==> config.mk <==
export PLATFORM = asap7
export DESIGN_NAME = tqv_periph_hub
export DESIGN_NICKNAME = d
export VERILOG_FILES = /design/src/rtl/tqv_periph_hub.sv
export SDC_FILE = /design/constraint.sdc
export NUM_CORES = 1
export LEC_CHECK = 0
export BUFFER_PORTS_ARGS = -buffer_cell BUFx2_ASAP7_75t_R
export CAP_MARGIN = 20
export CORE_AREA = 1 1 29.3 29.5
export CORNER = TC
export DETAILED_ROUTE_END_ITERATION = 7
export DIE_AREA = 0 0 30.3 30.5
export SETUP_SLACK_MARGIN = 10.0
export SLEW_MARGIN = 30
export SYNTH_ARGS = -nofsm -noshare
export SYNTH_HDL_FRONTEND = slang
export SYNTH_SLANG_ARGS = --single-unit
==> constraint.sdc <==
# times in ps, capacitances in fF
create_clock -name clock -period 610 [get_ports clock]
set_input_delay 30.5 -clock clock [delete_from_list [all_inputs] [get_ports clock]]
set_output_delay 30.5 -clock clock [all_outputs]
set_load 0.5 [all_outputs]
==> src/rtl/tqv_periph_hub.sv <==
`default_nettype none
// ============================================================================
//  Module   : tqv_periph_hub
//  Brief    : TinyQV peripheral interconnect. Decodes the peripheral address
//             into slots and gates strobes to the selected slot. Owns a
//             register slot for GPIO, pin function select, interrupt mask and
//             sticky error status. Reads go through a handshake FSM with a
//             timeout. Interrupts are masked and registered.
//  Revision : 1.0 - initial release
// ============================================================================
module tqv_periph_hub #(
  parameter int NUM_PERI       = 16,
  parameter int NUM_PINS       = 8,
  parameter int HUB_SLOT       = 1,
  parameter int UART_SLOT      = 2,
  parameter int TIMEOUT_CYCLES = 15
) (
  input  logic                         clock,
  input  logic                         reset,
  input  logic [NUM_PINS-1:0]          ui_in,
  output logic [NUM_PINS-1:0]          uo_out,
  input  logic [10:0]                  addr_in,
  input  logic [31:0]                  data_in,
  input  logic [1:0]                   data_write_n,
  input  logic [1:0]                   data_read_n,
  output logic [31:0]                  data_out,
  output logic                         data_ready,
  input  logic                         data_read_complete,
  output logic [5:0]                   peri_address,
  output logic [31:0]                  peri_data_in,
  output logic [2*NUM_PERI-1:0]        peri_write_n,
  output logic [2*NUM_PERI-1:0]        peri_read_n,
  input  logic [32*NUM_PERI-1:0]       peri_data_out,
  input  logic [NUM_PERI-1:0]          peri_data_ready,
  input  logic [NUM_PINS*NUM_PERI-1:0] peri_uo,
  input  logic [NUM_PERI-1:0]          peri_irq,
  output logic [NUM_PERI-1:0]          user_interrupts
);

  localparam int SEL_W = (NUM_PERI > 1) ? $clog2(NUM_PERI) : 1;
  localparam int CNT_W = (TIMEOUT_CYCLES > 1) ? $clog2(TIMEOUT_CYCLES) : 1;
  localparam logic [CNT_W-1:0] c_cnt_last   = CNT_W'(TIMEOUT_CYCLES - 1);
  localparam logic [4:0]       c_hub_slot   = 5'(HUB_SLOT);
  localparam logic [5:0]       c_off_gpio   = 6'h00;
  localparam logic [5:0]       c_off_ui     = 6'h04;
  localparam logic [5:0]       c_off_status = 6'h08;
  localparam logic [5:0]       c_off_mask   = 6'h0C;

  typedef enum logic [1:0] {
    S_IDLE = 2'd0,
    S_WAIT = 2'd1,
    S_HOLD = 2'd2
  } state_t;

  state_t                    r_state, w_state_next;
  logic [CNT_W-1:0]          r_cnt;
  logic [4:0]                r_wait_slot;
  logic [31:0]               r_data_out;
  logic [NUM_PINS-1:0]       r_gpio;
  logic [NUM_PERI-1:0]       r_irq_mask;
  logic [NUM_PERI-1:0]       r_user_irq;
  logic                      r_st_to, r_st_unm;
  logic [4:0]                r_st_slot;
  logic [NUM_PINS*SEL_W-1:0] w_sel_flat;

  logic [4:0]  w_slot;
  logic [5:0]  w_off;
  logic        w_is_hub, w_is_mapped, w_is_ext, w_rd_req, w_wr_req, w_hub_wr;
  logic        w_rd_phase;
  logic [31:0] w_peri_rdata, w_wait_rdata, w_hub_rdata, w_cap_data;
  logic        w_peri_ready, w_wait_ready;
  logic        w_cap_en, w_cnt_clr, w_cnt_inc, w_wait_ld, w_rd_to, w_rd_unm;
  logic        w_set_unm, w_st_w1c;

  assign w_slot      = addr_in[10:6];
  assign w_off       = addr_in[5:0];
  assign w_is_hub    = (w_slot == c_hub_slot);
  assign w_is_mapped = ({27'd0, w_slot} < 32'(NUM_PERI));
  assign w_is_ext    = w_is_mapped && !w_is_hub;
  assign w_rd_req    = (data_read_n != 2'b11);
  assign w_wr_req    = (data_write_n != 2'b11);
  assign w_hub_wr    = w_wr_req && w_is_hub;
  assign w_rd_phase  = (r_state == S_IDLE) || (r_state == S_WAIT);

  assign peri_address    = addr_in[5:0];
  assign peri_data_in    = data_in;
  assign data_out        = r_data_out;
  assign data_ready      = (r_state == S_HOLD) || w_wr_req;
  assign user_interrupts = r_user_irq;

  // The hub slot's pin drive is replaced by gpio_out and never looked at.
  logic w_unused;
  assign w_unused = &{1'b0, peri_uo[HUB_SLOT*NUM_PINS +: NUM_PINS]};

  // Per-slot strobe gating; the hub pair stays idle since w_is_ext excludes it.
  for (genvar s = 0; s < NUM_PERI; s++) begin : g_strobe
    logic w_sel;
    assign w_sel = !reset && w_is_ext && (w_slot == 5'(s));
    assign peri_write_n[2*s +: 2] = w_sel ? data_write_n : 2'b11;
    assign peri_read_n[2*s +: 2]  = (w_sel && w_rd_phase) ? data_read_n : 2'b11;
  end

  // Read data / ready of the addressed slot and of the slot being waited on.
  always_comb begin
    w_peri_rdata = '0;
    w_peri_ready = 1'b0;
    w_wait_rdata = '0;
    w_wait_ready = 1'b0;
    for (int s = 0; s < NUM_PERI; s++) begin
      if (w_slot == 5'(s)) begin
        w_peri_rdata = peri_data_out[32*s +: 32];
        w_peri_ready = peri_data_ready[s];
      end
      if (r_wait_slot == 5'(s)) begin
        w_wait_rdata = peri_data_out[32*s +: 32];
        w_wait_ready = peri_data_ready[s];
      end
    end
  end

  // Hub register read mux; unknown offsets read as zero.
  always_comb begin
    w_hub_rdata = '0;
    case (w_off)
      c_off_gpio:   w_hub_rdata[NUM_PINS-1:0] = r_gpio;
      c_off_ui:     w_hub_rdata[NUM_PINS-1:0] = ui_in;
      c_off_status: w_hub_rdata = {19'd0, r_st_slot, 6'd0, r_st_unm, r_st_to};
      c_off_mask:   w_hub_rdata[NUM_PERI-1:0] = r_irq_mask;
      default:      w_hub_rdata = '0;
    endcase
    for (int k = 0; k < NUM_PINS; k++) begin
      if (w_off == 6'(32 + 4*k)) w_hub_rdata[SEL_W-1:0] = w_sel_flat[k*SEL_W +: SEL_W];
    end
  end

  // Read handshake FSM: next state, capture and error flags.
  always_comb begin
    w_state_next = r_state;
    w_cap_en     = 1'b0;
    w_cap_data   = '0;
    w_cnt_clr    = 1'b0;
    w_cnt_inc    = 1'b0;
    w_wait_ld    = 1'b0;
    w_rd_to      = 1'b0;
    w_rd_unm     = 1'b0;
    case (r_state)
      S_IDLE: begin
        if (w_rd_req) begin
          if (w_is_hub) begin
            w_cap_en = 1'b1; w_cap_data = w_hub_rdata; w_state_next = S_HOLD;
          end else if (!w_is_mapped) begin
            w_cap_en = 1'b1; w_rd_unm = 1'b1; w_state_next = S_HOLD;
          end else if (w_peri_ready) begin
            w_cap_en = 1'b1; w_cap_data = w_peri_rdata; w_state_next = S_HOLD;
          end else begin
            w_cnt_clr = 1'b1; w_wait_ld = 1'b1; w_state_next = S_WAIT;
          end
        end
      end
      S_WAIT: begin
        if (!w_rd_req) begin
          w_state_next = S_IDLE;
        end else if (w_wait_ready) begin
          w_cap_en = 1'b1; w_cap_data = w_wait_rdata; w_state_next = S_HOLD;
        end else if (r_cnt == c_cnt_last) begin
          w_cap_en = 1'b1; w_cap_data = 32'hFFFF_FFFF; w_rd_to = 1'b1;
          w_state_next = S_HOLD;
        end else begin
          w_cnt_inc = 1'b1;
        end
      end
      S_HOLD: begin
        if (data_read_complete || !w_rd_req) w_state_next = S_IDLE;
      end
      default: w_state_next = S_IDLE;
    endcase
  end

  // FSM state, wait counter, waited slot and captured read data.
  always_ff @(posedge clock or posedge reset) begin
    if (reset) begin
      r_state     <= S_IDLE;
      r_cnt       <= '0;
      r_wait_slot <= '0;
      r_data_out  <= '0;
    end else begin
      r_state <= w_state_next;
      if (w_cnt_clr)      r_cnt <= '0;
      else if (w_cnt_inc) r_cnt <= r_cnt + 1'b1;
      if (w_wait_ld)      r_wait_slot <= w_slot;
      if (w_cap_en)       r_data_out  <= w_cap_data;
    end
  end

  assign w_set_unm = w_rd_unm || (w_wr_req && !w_is_mapped);
  assign w_st_w1c  = w_hub_wr && (w_off == c_off_status);

  // GPIO, mask and sticky status; a new error beats a same-cycle clear.
  always_ff @(posedge clock or posedge reset) begin
    if (reset) begin
      r_gpio     <= '0;
      r_irq_mask <= '0;
      r_st_to    <= 1'b0;
      r_st_unm   <= 1'b0;
      r_st_slot  <= '0;
    end else begin
      if (w_hub_wr && (w_off == c_off_gpio)) r_gpio     <= data_in[NUM_PINS-1:0];
      if (w_hub_wr && (w_off == c_off_mask)) r_irq_mask <= data_in[NUM_PERI-1:0];
      r_st_to  <= (r_st_to  && !(w_st_w1c && data_in[0])) || w_rd_to;
      r_st_unm <= (r_st_unm && !(w_st_w1c && data_in[1])) || w_set_unm;
      if (w_rd_to)        r_st_slot <= r_wait_slot;
      else if (w_set_unm) r_st_slot <= w_slot;
    end
  end

  // Masked interrupts, one cycle behind the request lines.
  always_ff @(posedge clock or posedge reset) begin
    if (reset) r_user_irq <= '0;
    else       r_user_irq <= peri_irq & r_irq_mask;
  end

  // Per-pin function select register and output mux.
  for (genvar k = 0; k < NUM_PINS; k++) begin : g_pin
    localparam logic [SEL_W-1:0] c_sel_rst = (k < 2) ? SEL_W'(UART_SLOT) : SEL_W'(HUB_SLOT);
    logic [SEL_W-1:0] r_sel;
    logic             w_pin;

    // Function select for this pin.
    always_ff @(posedge clock or posedge reset) begin
      if (reset)                                      r_sel <= c_sel_rst;
      else if (w_hub_wr && (w_off == 6'(32 + 4*k)))   r_sel <= data_in[SEL_W-1:0];
    end

    // Pick the pin driver; codes with no slot behind them drive 0.
    always_comb begin
      w_pin = 1'b0;
      for (int s = 0; s < NUM_PERI; s++) begin
        if (r_sel == SEL_W'(s)) w_pin = (s == HUB_SLOT) ? r_gpio[k] : peri_uo[s*NUM_PINS + k];
      end
    end

    assign uo_out[k] = w_pin;
    assign w_sel_flat[k*SEL_W +: SEL_W] = r_sel;
  end

endmodule
`default_nettype wire

==> impl_results.md, run 1 <==
* Status: finished, final reports clean
* Number of detailed-routing iterations run before antenna repair at 6
* Die height at 30.5 um
* Ant diodes at 0
* P&R area growth vs syn at 27.1%
* All-Layer GR Usage at 0.180
* CP startpoint kind: flip-flop
* CP Capture Type: flip-flop
* Yosys warns at 1
* Hold/Removal Path Class: input port to flip-flop
* Final ANT Viol Nets at 0
* Final design utilization at 0.423
* Final hold vios at 0
* Nets at 3,857
* Fill count at 4,481
* Post-CTS Setup Inserts at 0
* Synth area leaders: DFFASRHQNx1 (17%), OA21x2 (10%), BUFx2 (7.6%), OA211x2 (7.1%), AO221x1 (6.8%)
* Setup tns final at 0 ps
* Number of global-route vias before repair at 26.7k
* Io pins at 889
* Via Count at 32.1k
* Die extent in x at 30.3 um
* Clk slew on worst S/H paths at 14 ps
* Top cell type's share of synthesized area at 0.174
* Fin crit share at 0.896
* Synth Instances at 2,296
* Remaining global-route overflow at 0
* Power Density at 6320 nW/um^2
* Core Rows at 105
* First-pass GRT wire length at 19,400 um
* CTS buffer count at 17
* Min Tclk post-route at 546 ps
* Ratio of cells with drive above 1 in the final layout at 0.581
* Starting Density at 0.332
* Combinational family with the most area after synthesis: compound AO/OA/AOI/OAI gates
* Max transition margin at 0.316
* DRT Wirelength at 14,700 um
* Adder-Cell Fraction of Synth Area at 0
* Simple-gate area share of the yosys netlist at 0.220
* Most common flop cell mapped by yosys: DFFASRHQNx1
* Yosys cell types at 42
* WL/cell at 4.33 um
* CP Data Arrival Time at 620 ps
* Worst VDD drop at 0.00601 V
* RSZ-0062 raised after global routing: no
* Iter 0 DRT Violations at 1,075
* Drt drc at 0
* Synth area leader: DFFASRHQNx1
* Xor/xnor cell area share of the yosys netlist at 0.00120
* Register area share after synthesis at 0.174
* Worst-margin pin slew at 219 ps
* Max Buffers Root-to-Sink at 2
* Post-synthesis async set-or-reset flop share at 1.00
* Synthesized area per cell at 0.116 um^2
* Routed vias/inst at 9.43
* Pin count of the biggest net entering global routing at 81
* CTS tree: built
* CP Max Fanout at 35
* Fmax at 1830 MHz
* Dpl hpwl at 11,700 um
* Max cap viols at 0
* Full die area at 924 um^2
* Worst Path Class, Setup: flip-flop to flip-flop
* Final Skew at 8.21 ps
* Buffers added on ports at 844
* WP data required at 683 ps
* CTS sink count at 122
* CTS Root Cell: BUFx8
* GP Congestion at 0.662
* Complex-gate fraction of the synthesized area at 0.497
* Synth Register Bits at 122
* H-tree levels at 4
* # setup viols final at 0
* Final Max Slew Viols at 0
* Leakage at 319 nW
* Clock latency on the worst-skew pair at 82 ps
* Cell area after synthesis at 266 um^2
* Core ar. at 801 um^2
layout make-up:
| cell class | instances | area (um^2) | area share |
|---|---|---|---|
| timing repair buffer | 982 | 73.1 | 0.216 |
| sequential | 122 | 46.2 | 0.137 |
| clock buffer | 17 | 5.31 | 0.0157 |
| multi-input combinational | 1727 | 191 | 0.565 |
| tie | 126 | 5.51 | 0.0163 |
| inverter | 151 | 6.72 | 0.0199 |
| clock inverter | 15 | 2.68 | 0.00793 |
| tap | 263 | 7.67 | 0.0227 |
metal layers:
metal | global-route usage | vias up | routed length, um
M1 | - | 10496 | -
M6 | 0.00495 | 4 | 55
M3 | 0.305 | 4010 | 5890
M4 | 0.116 | 818 | 2930
M7 | 0 | - | 0
M2 | 0.383 | 16699 | 4590
M5 | 0.0894 | 50 | 1260
cells in the final DEF, fill, tap and decap left out, drive strengths merged, types with 10 or more instances in the layout:
cell,n
OA222,14
OR4,61
OR2,77
OA211,161
AO21,181
NAND2,129
NOR2,18
OAI21,10
INV,161
TIEHI,126
OA22,77
AND3,55
AO222,36
BUF,999
AO221,124
AND2,118
OA31,54
OR3,121
AND4,42
DFFASRHQN,122
AO32,138
OA21,262
worst max-delay path, cell delays in order (launching register included):
cell and delay (ps):
DFFASRHQNx1 108, INVx1 38, OR5x1 55, BUFx3 47
OAI21x1 82, OAI21x1 64, BUFx3 54, OA211x2 51
OA31x2 26
where the power goes:
part | total (mW) | switching [mW] | leakage (nW) | internal (mW)
registers | 0.295 | 0.0199 | 23.3 | 0.275
logic | 1.50 | 0.781 | 285 | 0.717
clock network | 0.346 | 0.145 | 10.5 | 0.201
state kept, by name, indices dropped and copies added, names as in the netlist:
name / cells
r_st_to: 1
data_out: 32
r_st_unm: 1
r_irq_mask: 16
r_gpio: 8
r_st_slot: 5
r_state: 2
g_pin.r_sel: 32
r_wait_slot: 5
r_cnt: 4
user_interrupts: 16
per-stage QoR:
step	power (mW)	std cells	area [um^2]	hold slack, ps	worst slack (ps)
floorplan	1.42	2421	272	36.3	103
global placement	1.74	3292	324	53.1	81.6
detailed placement	1.74	3292	324	53.1	74.2
CTS	2.10	3398	337	0.143	71.7
global route	2.18	3403	338	1.64	54.8
finish	2.14	3403	338	3.09	63.7
final timing paths:
check / end / from / slack (ps) / cells after the start
setup / recovery: data_out[17] / r_wait_slot[4] / 64 / 8
hold / removal: user_interrupts[9] / peri_irq[9] / 3 / 4
setup reg to reg: data_out[17] / r_wait_slot[4] / 64 / 8
hold reg to reg: r_st_unm / r_st_unm / 70 / 2
max in group asynchronous: data_out[1] / reset / 486 / 6
min in group asynchronous: r_gpio[2] / reset / 13 / 5
timing repair:
item                                    in CTS  in global routing
resized for setup                            0                  0
endpoints found under the setup margin       0                  0
hold endpoints to repair                   110                 11
hold buffers                                74                  3
cells in the mapped netlist (all sizes together) (2+ instances only):
| library cell | number |
|---|---|
| OAI21 | 10 |
| OA22 | 77 |
| AO21 | 181 |
| OA211 | 161 |
| OR4 | 61 |
| OR5 | 9 |
| DFFASRHQN | 122 |
| AO22 | 3 |
| INV | 151 |
| OA222 | 14 |
| XNOR2 | 2 |
| AOI21 | 7 |
| AND3 | 55 |
| AO222 | 36 |
| OAI22 | 9 |
| AO32 | 138 |
| OA31 | 54 |
| OR3 | 121 |
| NAND3 | 2 |
| AND2 | 118 |
| AO221 | 124 |
| AND4 | 42 |
| NOR2 | 18 |
| OR2 | 77 |
| BUF | 295 |
| AND5 | 9 |
| OA21 | 262 |
| NAND2 | 129 |
| AOI211 | 3 |
cells by family (layout without fill, tap and decap cells):
kind of cell    Yosys count  count (layout)
buf+inv                 446            1165
compound gates         1083            1083
other cells               1             126
simple gates            642             642
xor+xnor                  2               2
flops                   122             122
No activity file was read; power rests on OpenSTA's default activity.
==> run 2, diff against run 1 <==
--- a/config.mk
+++ b/config.mk
@@ -7,10 +7,10 @@
 export LEC_CHECK = 0
 export BUFFER_PORTS_ARGS = -buffer_cell BUFx2_ASAP7_75t_R
 export CAP_MARGIN = 20
-export CORE_AREA = 1 1 29.3 29.5
+export CORE_MARGIN = 1
+export CORE_UTILIZATION = 25
 export CORNER = TC
 export DETAILED_ROUTE_END_ITERATION = 7
-export DIE_AREA = 0 0 30.3 30.5
 export SETUP_SLACK_MARGIN = 10.0
 export SLEW_MARGIN = 30
 export SYNTH_ARGS = -nofsm -noshare
==> impl_results.md, run 2 (synthesized netlist as in run 1, its figures left out) <==
* Final hold vios at 0 (unchanged)
* Drt drc at 0 (unchanged)
* CP Data Arrival Time at 663 ps (was 620 ps)
* Routed vias/inst at 9.39 (was 9.43)
* Full die area at 1200 um^2 (was 924 um^2)
* Fin crit share at 0.986 (was 0.896)
* CTS Root Cell: BUFx8 (unchanged)
* Starting Density at 0.252 (was 0.332)
* Io pins at 889 (unchanged)
* Fill count at 5,352 (was 4,481)
* Worst VDD drop at 0.00398 V (was 0.00601 V)
* Worst path max stage delay at 81 ps (was 108 ps)
* H-tree levels at 4 (unchanged)
* Hold Crit Depth at 4 (unchanged)
* Core ar. at 1060 um^2 (was 801 um^2)
* Max cap viols at 0 (unchanged)
* Min Tclk post-route at 602 ps (was 546 ps)
* Ant diodes at 0 (unchanged)
* Final Skew at 8.69 ps (was 8.21 ps)
* Die extent in x at 34.6 um (was 30.3 um)
* Die height at 34.6 um (was 30.5 um)
* Routed M4 length at 3250 um (was 2930 um)
* Fmax at 1660 MHz (was 1830 MHz)
* Worst-margin pin slew at 224 ps (was 219 ps)
* CTS tree: built (unchanged)
* Power Density at 6360 nW/um^2 (was 6320 nW/um^2)
* Number of detailed-routing iterations run before antenna repair at 5 (was 6)
* Dpl hpwl at 12,700 um (was 11,700 um)
* Iter 0 DRT Violations at 1,249 (was 1,075)
* Final Max Slew Viols at 0 (unchanged)
* CP startpoint kind: flip-flop (unchanged)
* CTS buffer count at 17 (unchanged)
* Remaining global-route overflow at 0 (unchanged)
* M2 WL at 4760 um (was 4590 um)
* RSZ-0062 raised after global routing: no (unchanged)
* Total Power at 2.17 mW (was 2.14 mW)
* DRT Wirelength at 15,900 um (was 14,700 um)
* Worst Path Class, Setup: flip-flop to flip-flop (unchanged)
* Commonest non-fill, non-tap cells in the layout: BUFx2 (939), OA21x2 (262), AO21x1 (181) (was BUFx2 (921), OA21x2 (262), AO21x1 (181))
* CP Max Fanout at 34 (was 35)
* DR WL M3 at 6200 um (was 5890 um)
* Clock latency on the worst-skew pair at 86 ps (was 82 ps)
* CP Capture Type: flip-flop (unchanged)
* Leakage at 321 nW (was 319 nW)
* Critical path cell sequence: INVx2 -> AND2x2 -> NAND2x1 -> BUFx3 -> OAI21x1 -> OAI21x1 -> BUFx3 -> OA211x2 -> OA31x2 (was INVx1 -> OR5x1 -> BUFx3 -> OAI21x1 -> OAI21x1 -> BUFx3 -> OA211x2 -> OA31x2)
* Core Rows at 120 (was 105)
* WL/cell at 4.58 um (was 4.33 um)
* Nets at 3,876 (was 3,857)
* Pin count of the biggest net entering global routing at 76 (was 81)
* Via Count at 32.5k (was 32.1k)
* Status: finished, final reports clean (unchanged)
* Number of global-route vias before repair at 27.3k (was 26.7k)
* Clk slew on worst S/H paths at 14 ps (about the same)
* P&R area growth vs syn at 28.0% (was 27.1%)
* Ratio of cells with drive above 1 in the final layout at 0.583 (was 0.581)
* Setup tns final at 0 ps (unchanged)
* Final ANT Viol Nets at 0 (unchanged)
* GP Congestion at 0.686 (was 0.662)
* CP max-delay cell: OAI21x1 (was DFFASRHQNx1)
* # setup viols final at 0 (unchanged)
* CTS sink count at 122 (unchanged)
* Worst r2r path cells at 9 (was 8)
* Commonest non-fill, non-tap cell in the layout: BUFx2 (unchanged)
* Hold/Removal Path Class: input port to flip-flop (unchanged)
* All-Layer GR Usage at 0.149 (was 0.180)
* Post-CTS Setup Inserts at 0 (unchanged)
* First-pass GRT wire length at 20,500 um (was 19,400 um)
* Max transition margin at 0.300 (was 0.316)
* Buffers added on ports at 844 (unchanged)
* WP data required at 671 ps (was 683 ps)
* Max Buffers Root-to-Sink at 2 (unchanged)
[run 2: cell count changes in the layout (fill, tap and decap cells not counted), sizes merged]
cell | before | now
BUF | 999 | 1021
CKINVDC | 5 | 3
INV | 161 | 160
[run 2: per-stage QoR]
| step | cells | hold WS [ps] | worst slack, ps | utilization | cell area (um^2) |
|---|---|---|---|---|---|
| after CTS | 3457 | 0.388 | 30.1 | 0.322 | 340 |
| after global placement | 3332 | 53.0 | 32.6 | 0.308 | 325 |
| after global routing | 3460 | 0.158 | 10.1 | 0.323 | 341 |
| after detailed placement | 3332 | 53.2 | 33.1 | 0.308 | 325 |
| final | 3460 | 3.33 | 8.45 | 0.323 | 341 |
| after floorplan | 2421 | 36.3 | 103 | - | 272 |
[run 2: path summary, 6_finish.rpt]
check | from | to | slack [ps]
min in group asynchronous | reset | r_st_to | 15
max | r_wait_slot[2] | data_out[27] | 8
min reg2reg | r_st_unm | r_st_unm | 70
max reg2reg | r_wait_slot[2] | data_out[27] | 8
min | data_read_n[1] | r_state[1] | 3
max in group asynchronous | reset | g_pin[4].r_sel[0] | 501
[run 2: metal layers]
layer | vias to the layer above | global-route usage | share of wire
M1 | 10534 | - | -
M2 | 16814 | 0.299 | 0.30
M3 | 4102 | 0.250 | 0.39
M4 | 967 | 0.113 | 0.21
M5 | 75 | 0.0825 | 0.098
M6 | 2 | 0.00744 | 0.0062
M7 | - | 0 | 0
[run 2: timing repair]
item,CTS,global route
endpoints found under the hold margin,141,30
endpoints found under the setup margin,0,14
hold buffers,93,1
resized for setup,0,0
[run 2: critical path: cells and delay by family (launching register included)]
kind	cells	cell delay (ps)
buffers and inverters	3	149
AND/OR/NAND/NOR	2	116
flip-flops	1	62
AO/OA/AOI/OAI	4	223
[run 2: cell type report]
type,instances,area (um^2),area share
clock buffer,20,5.79,0.0170
inverter,151,6.72,0.0197
tie,126,5.51,0.0162
sequential,122,46.2,0.136
multi-input combinational,1727,191,0.561
tap,301,8.78,0.0258
timing repair buffer,1001,74.7,0.219
clock inverter,12,1.91,0.00560
[run 2: where the power goes]
part / internal (mW) / switching, mW
sequential: 0.275 / 0.0251
combinational: 0.718 / 0.796
clock: 0.213 / 0.140
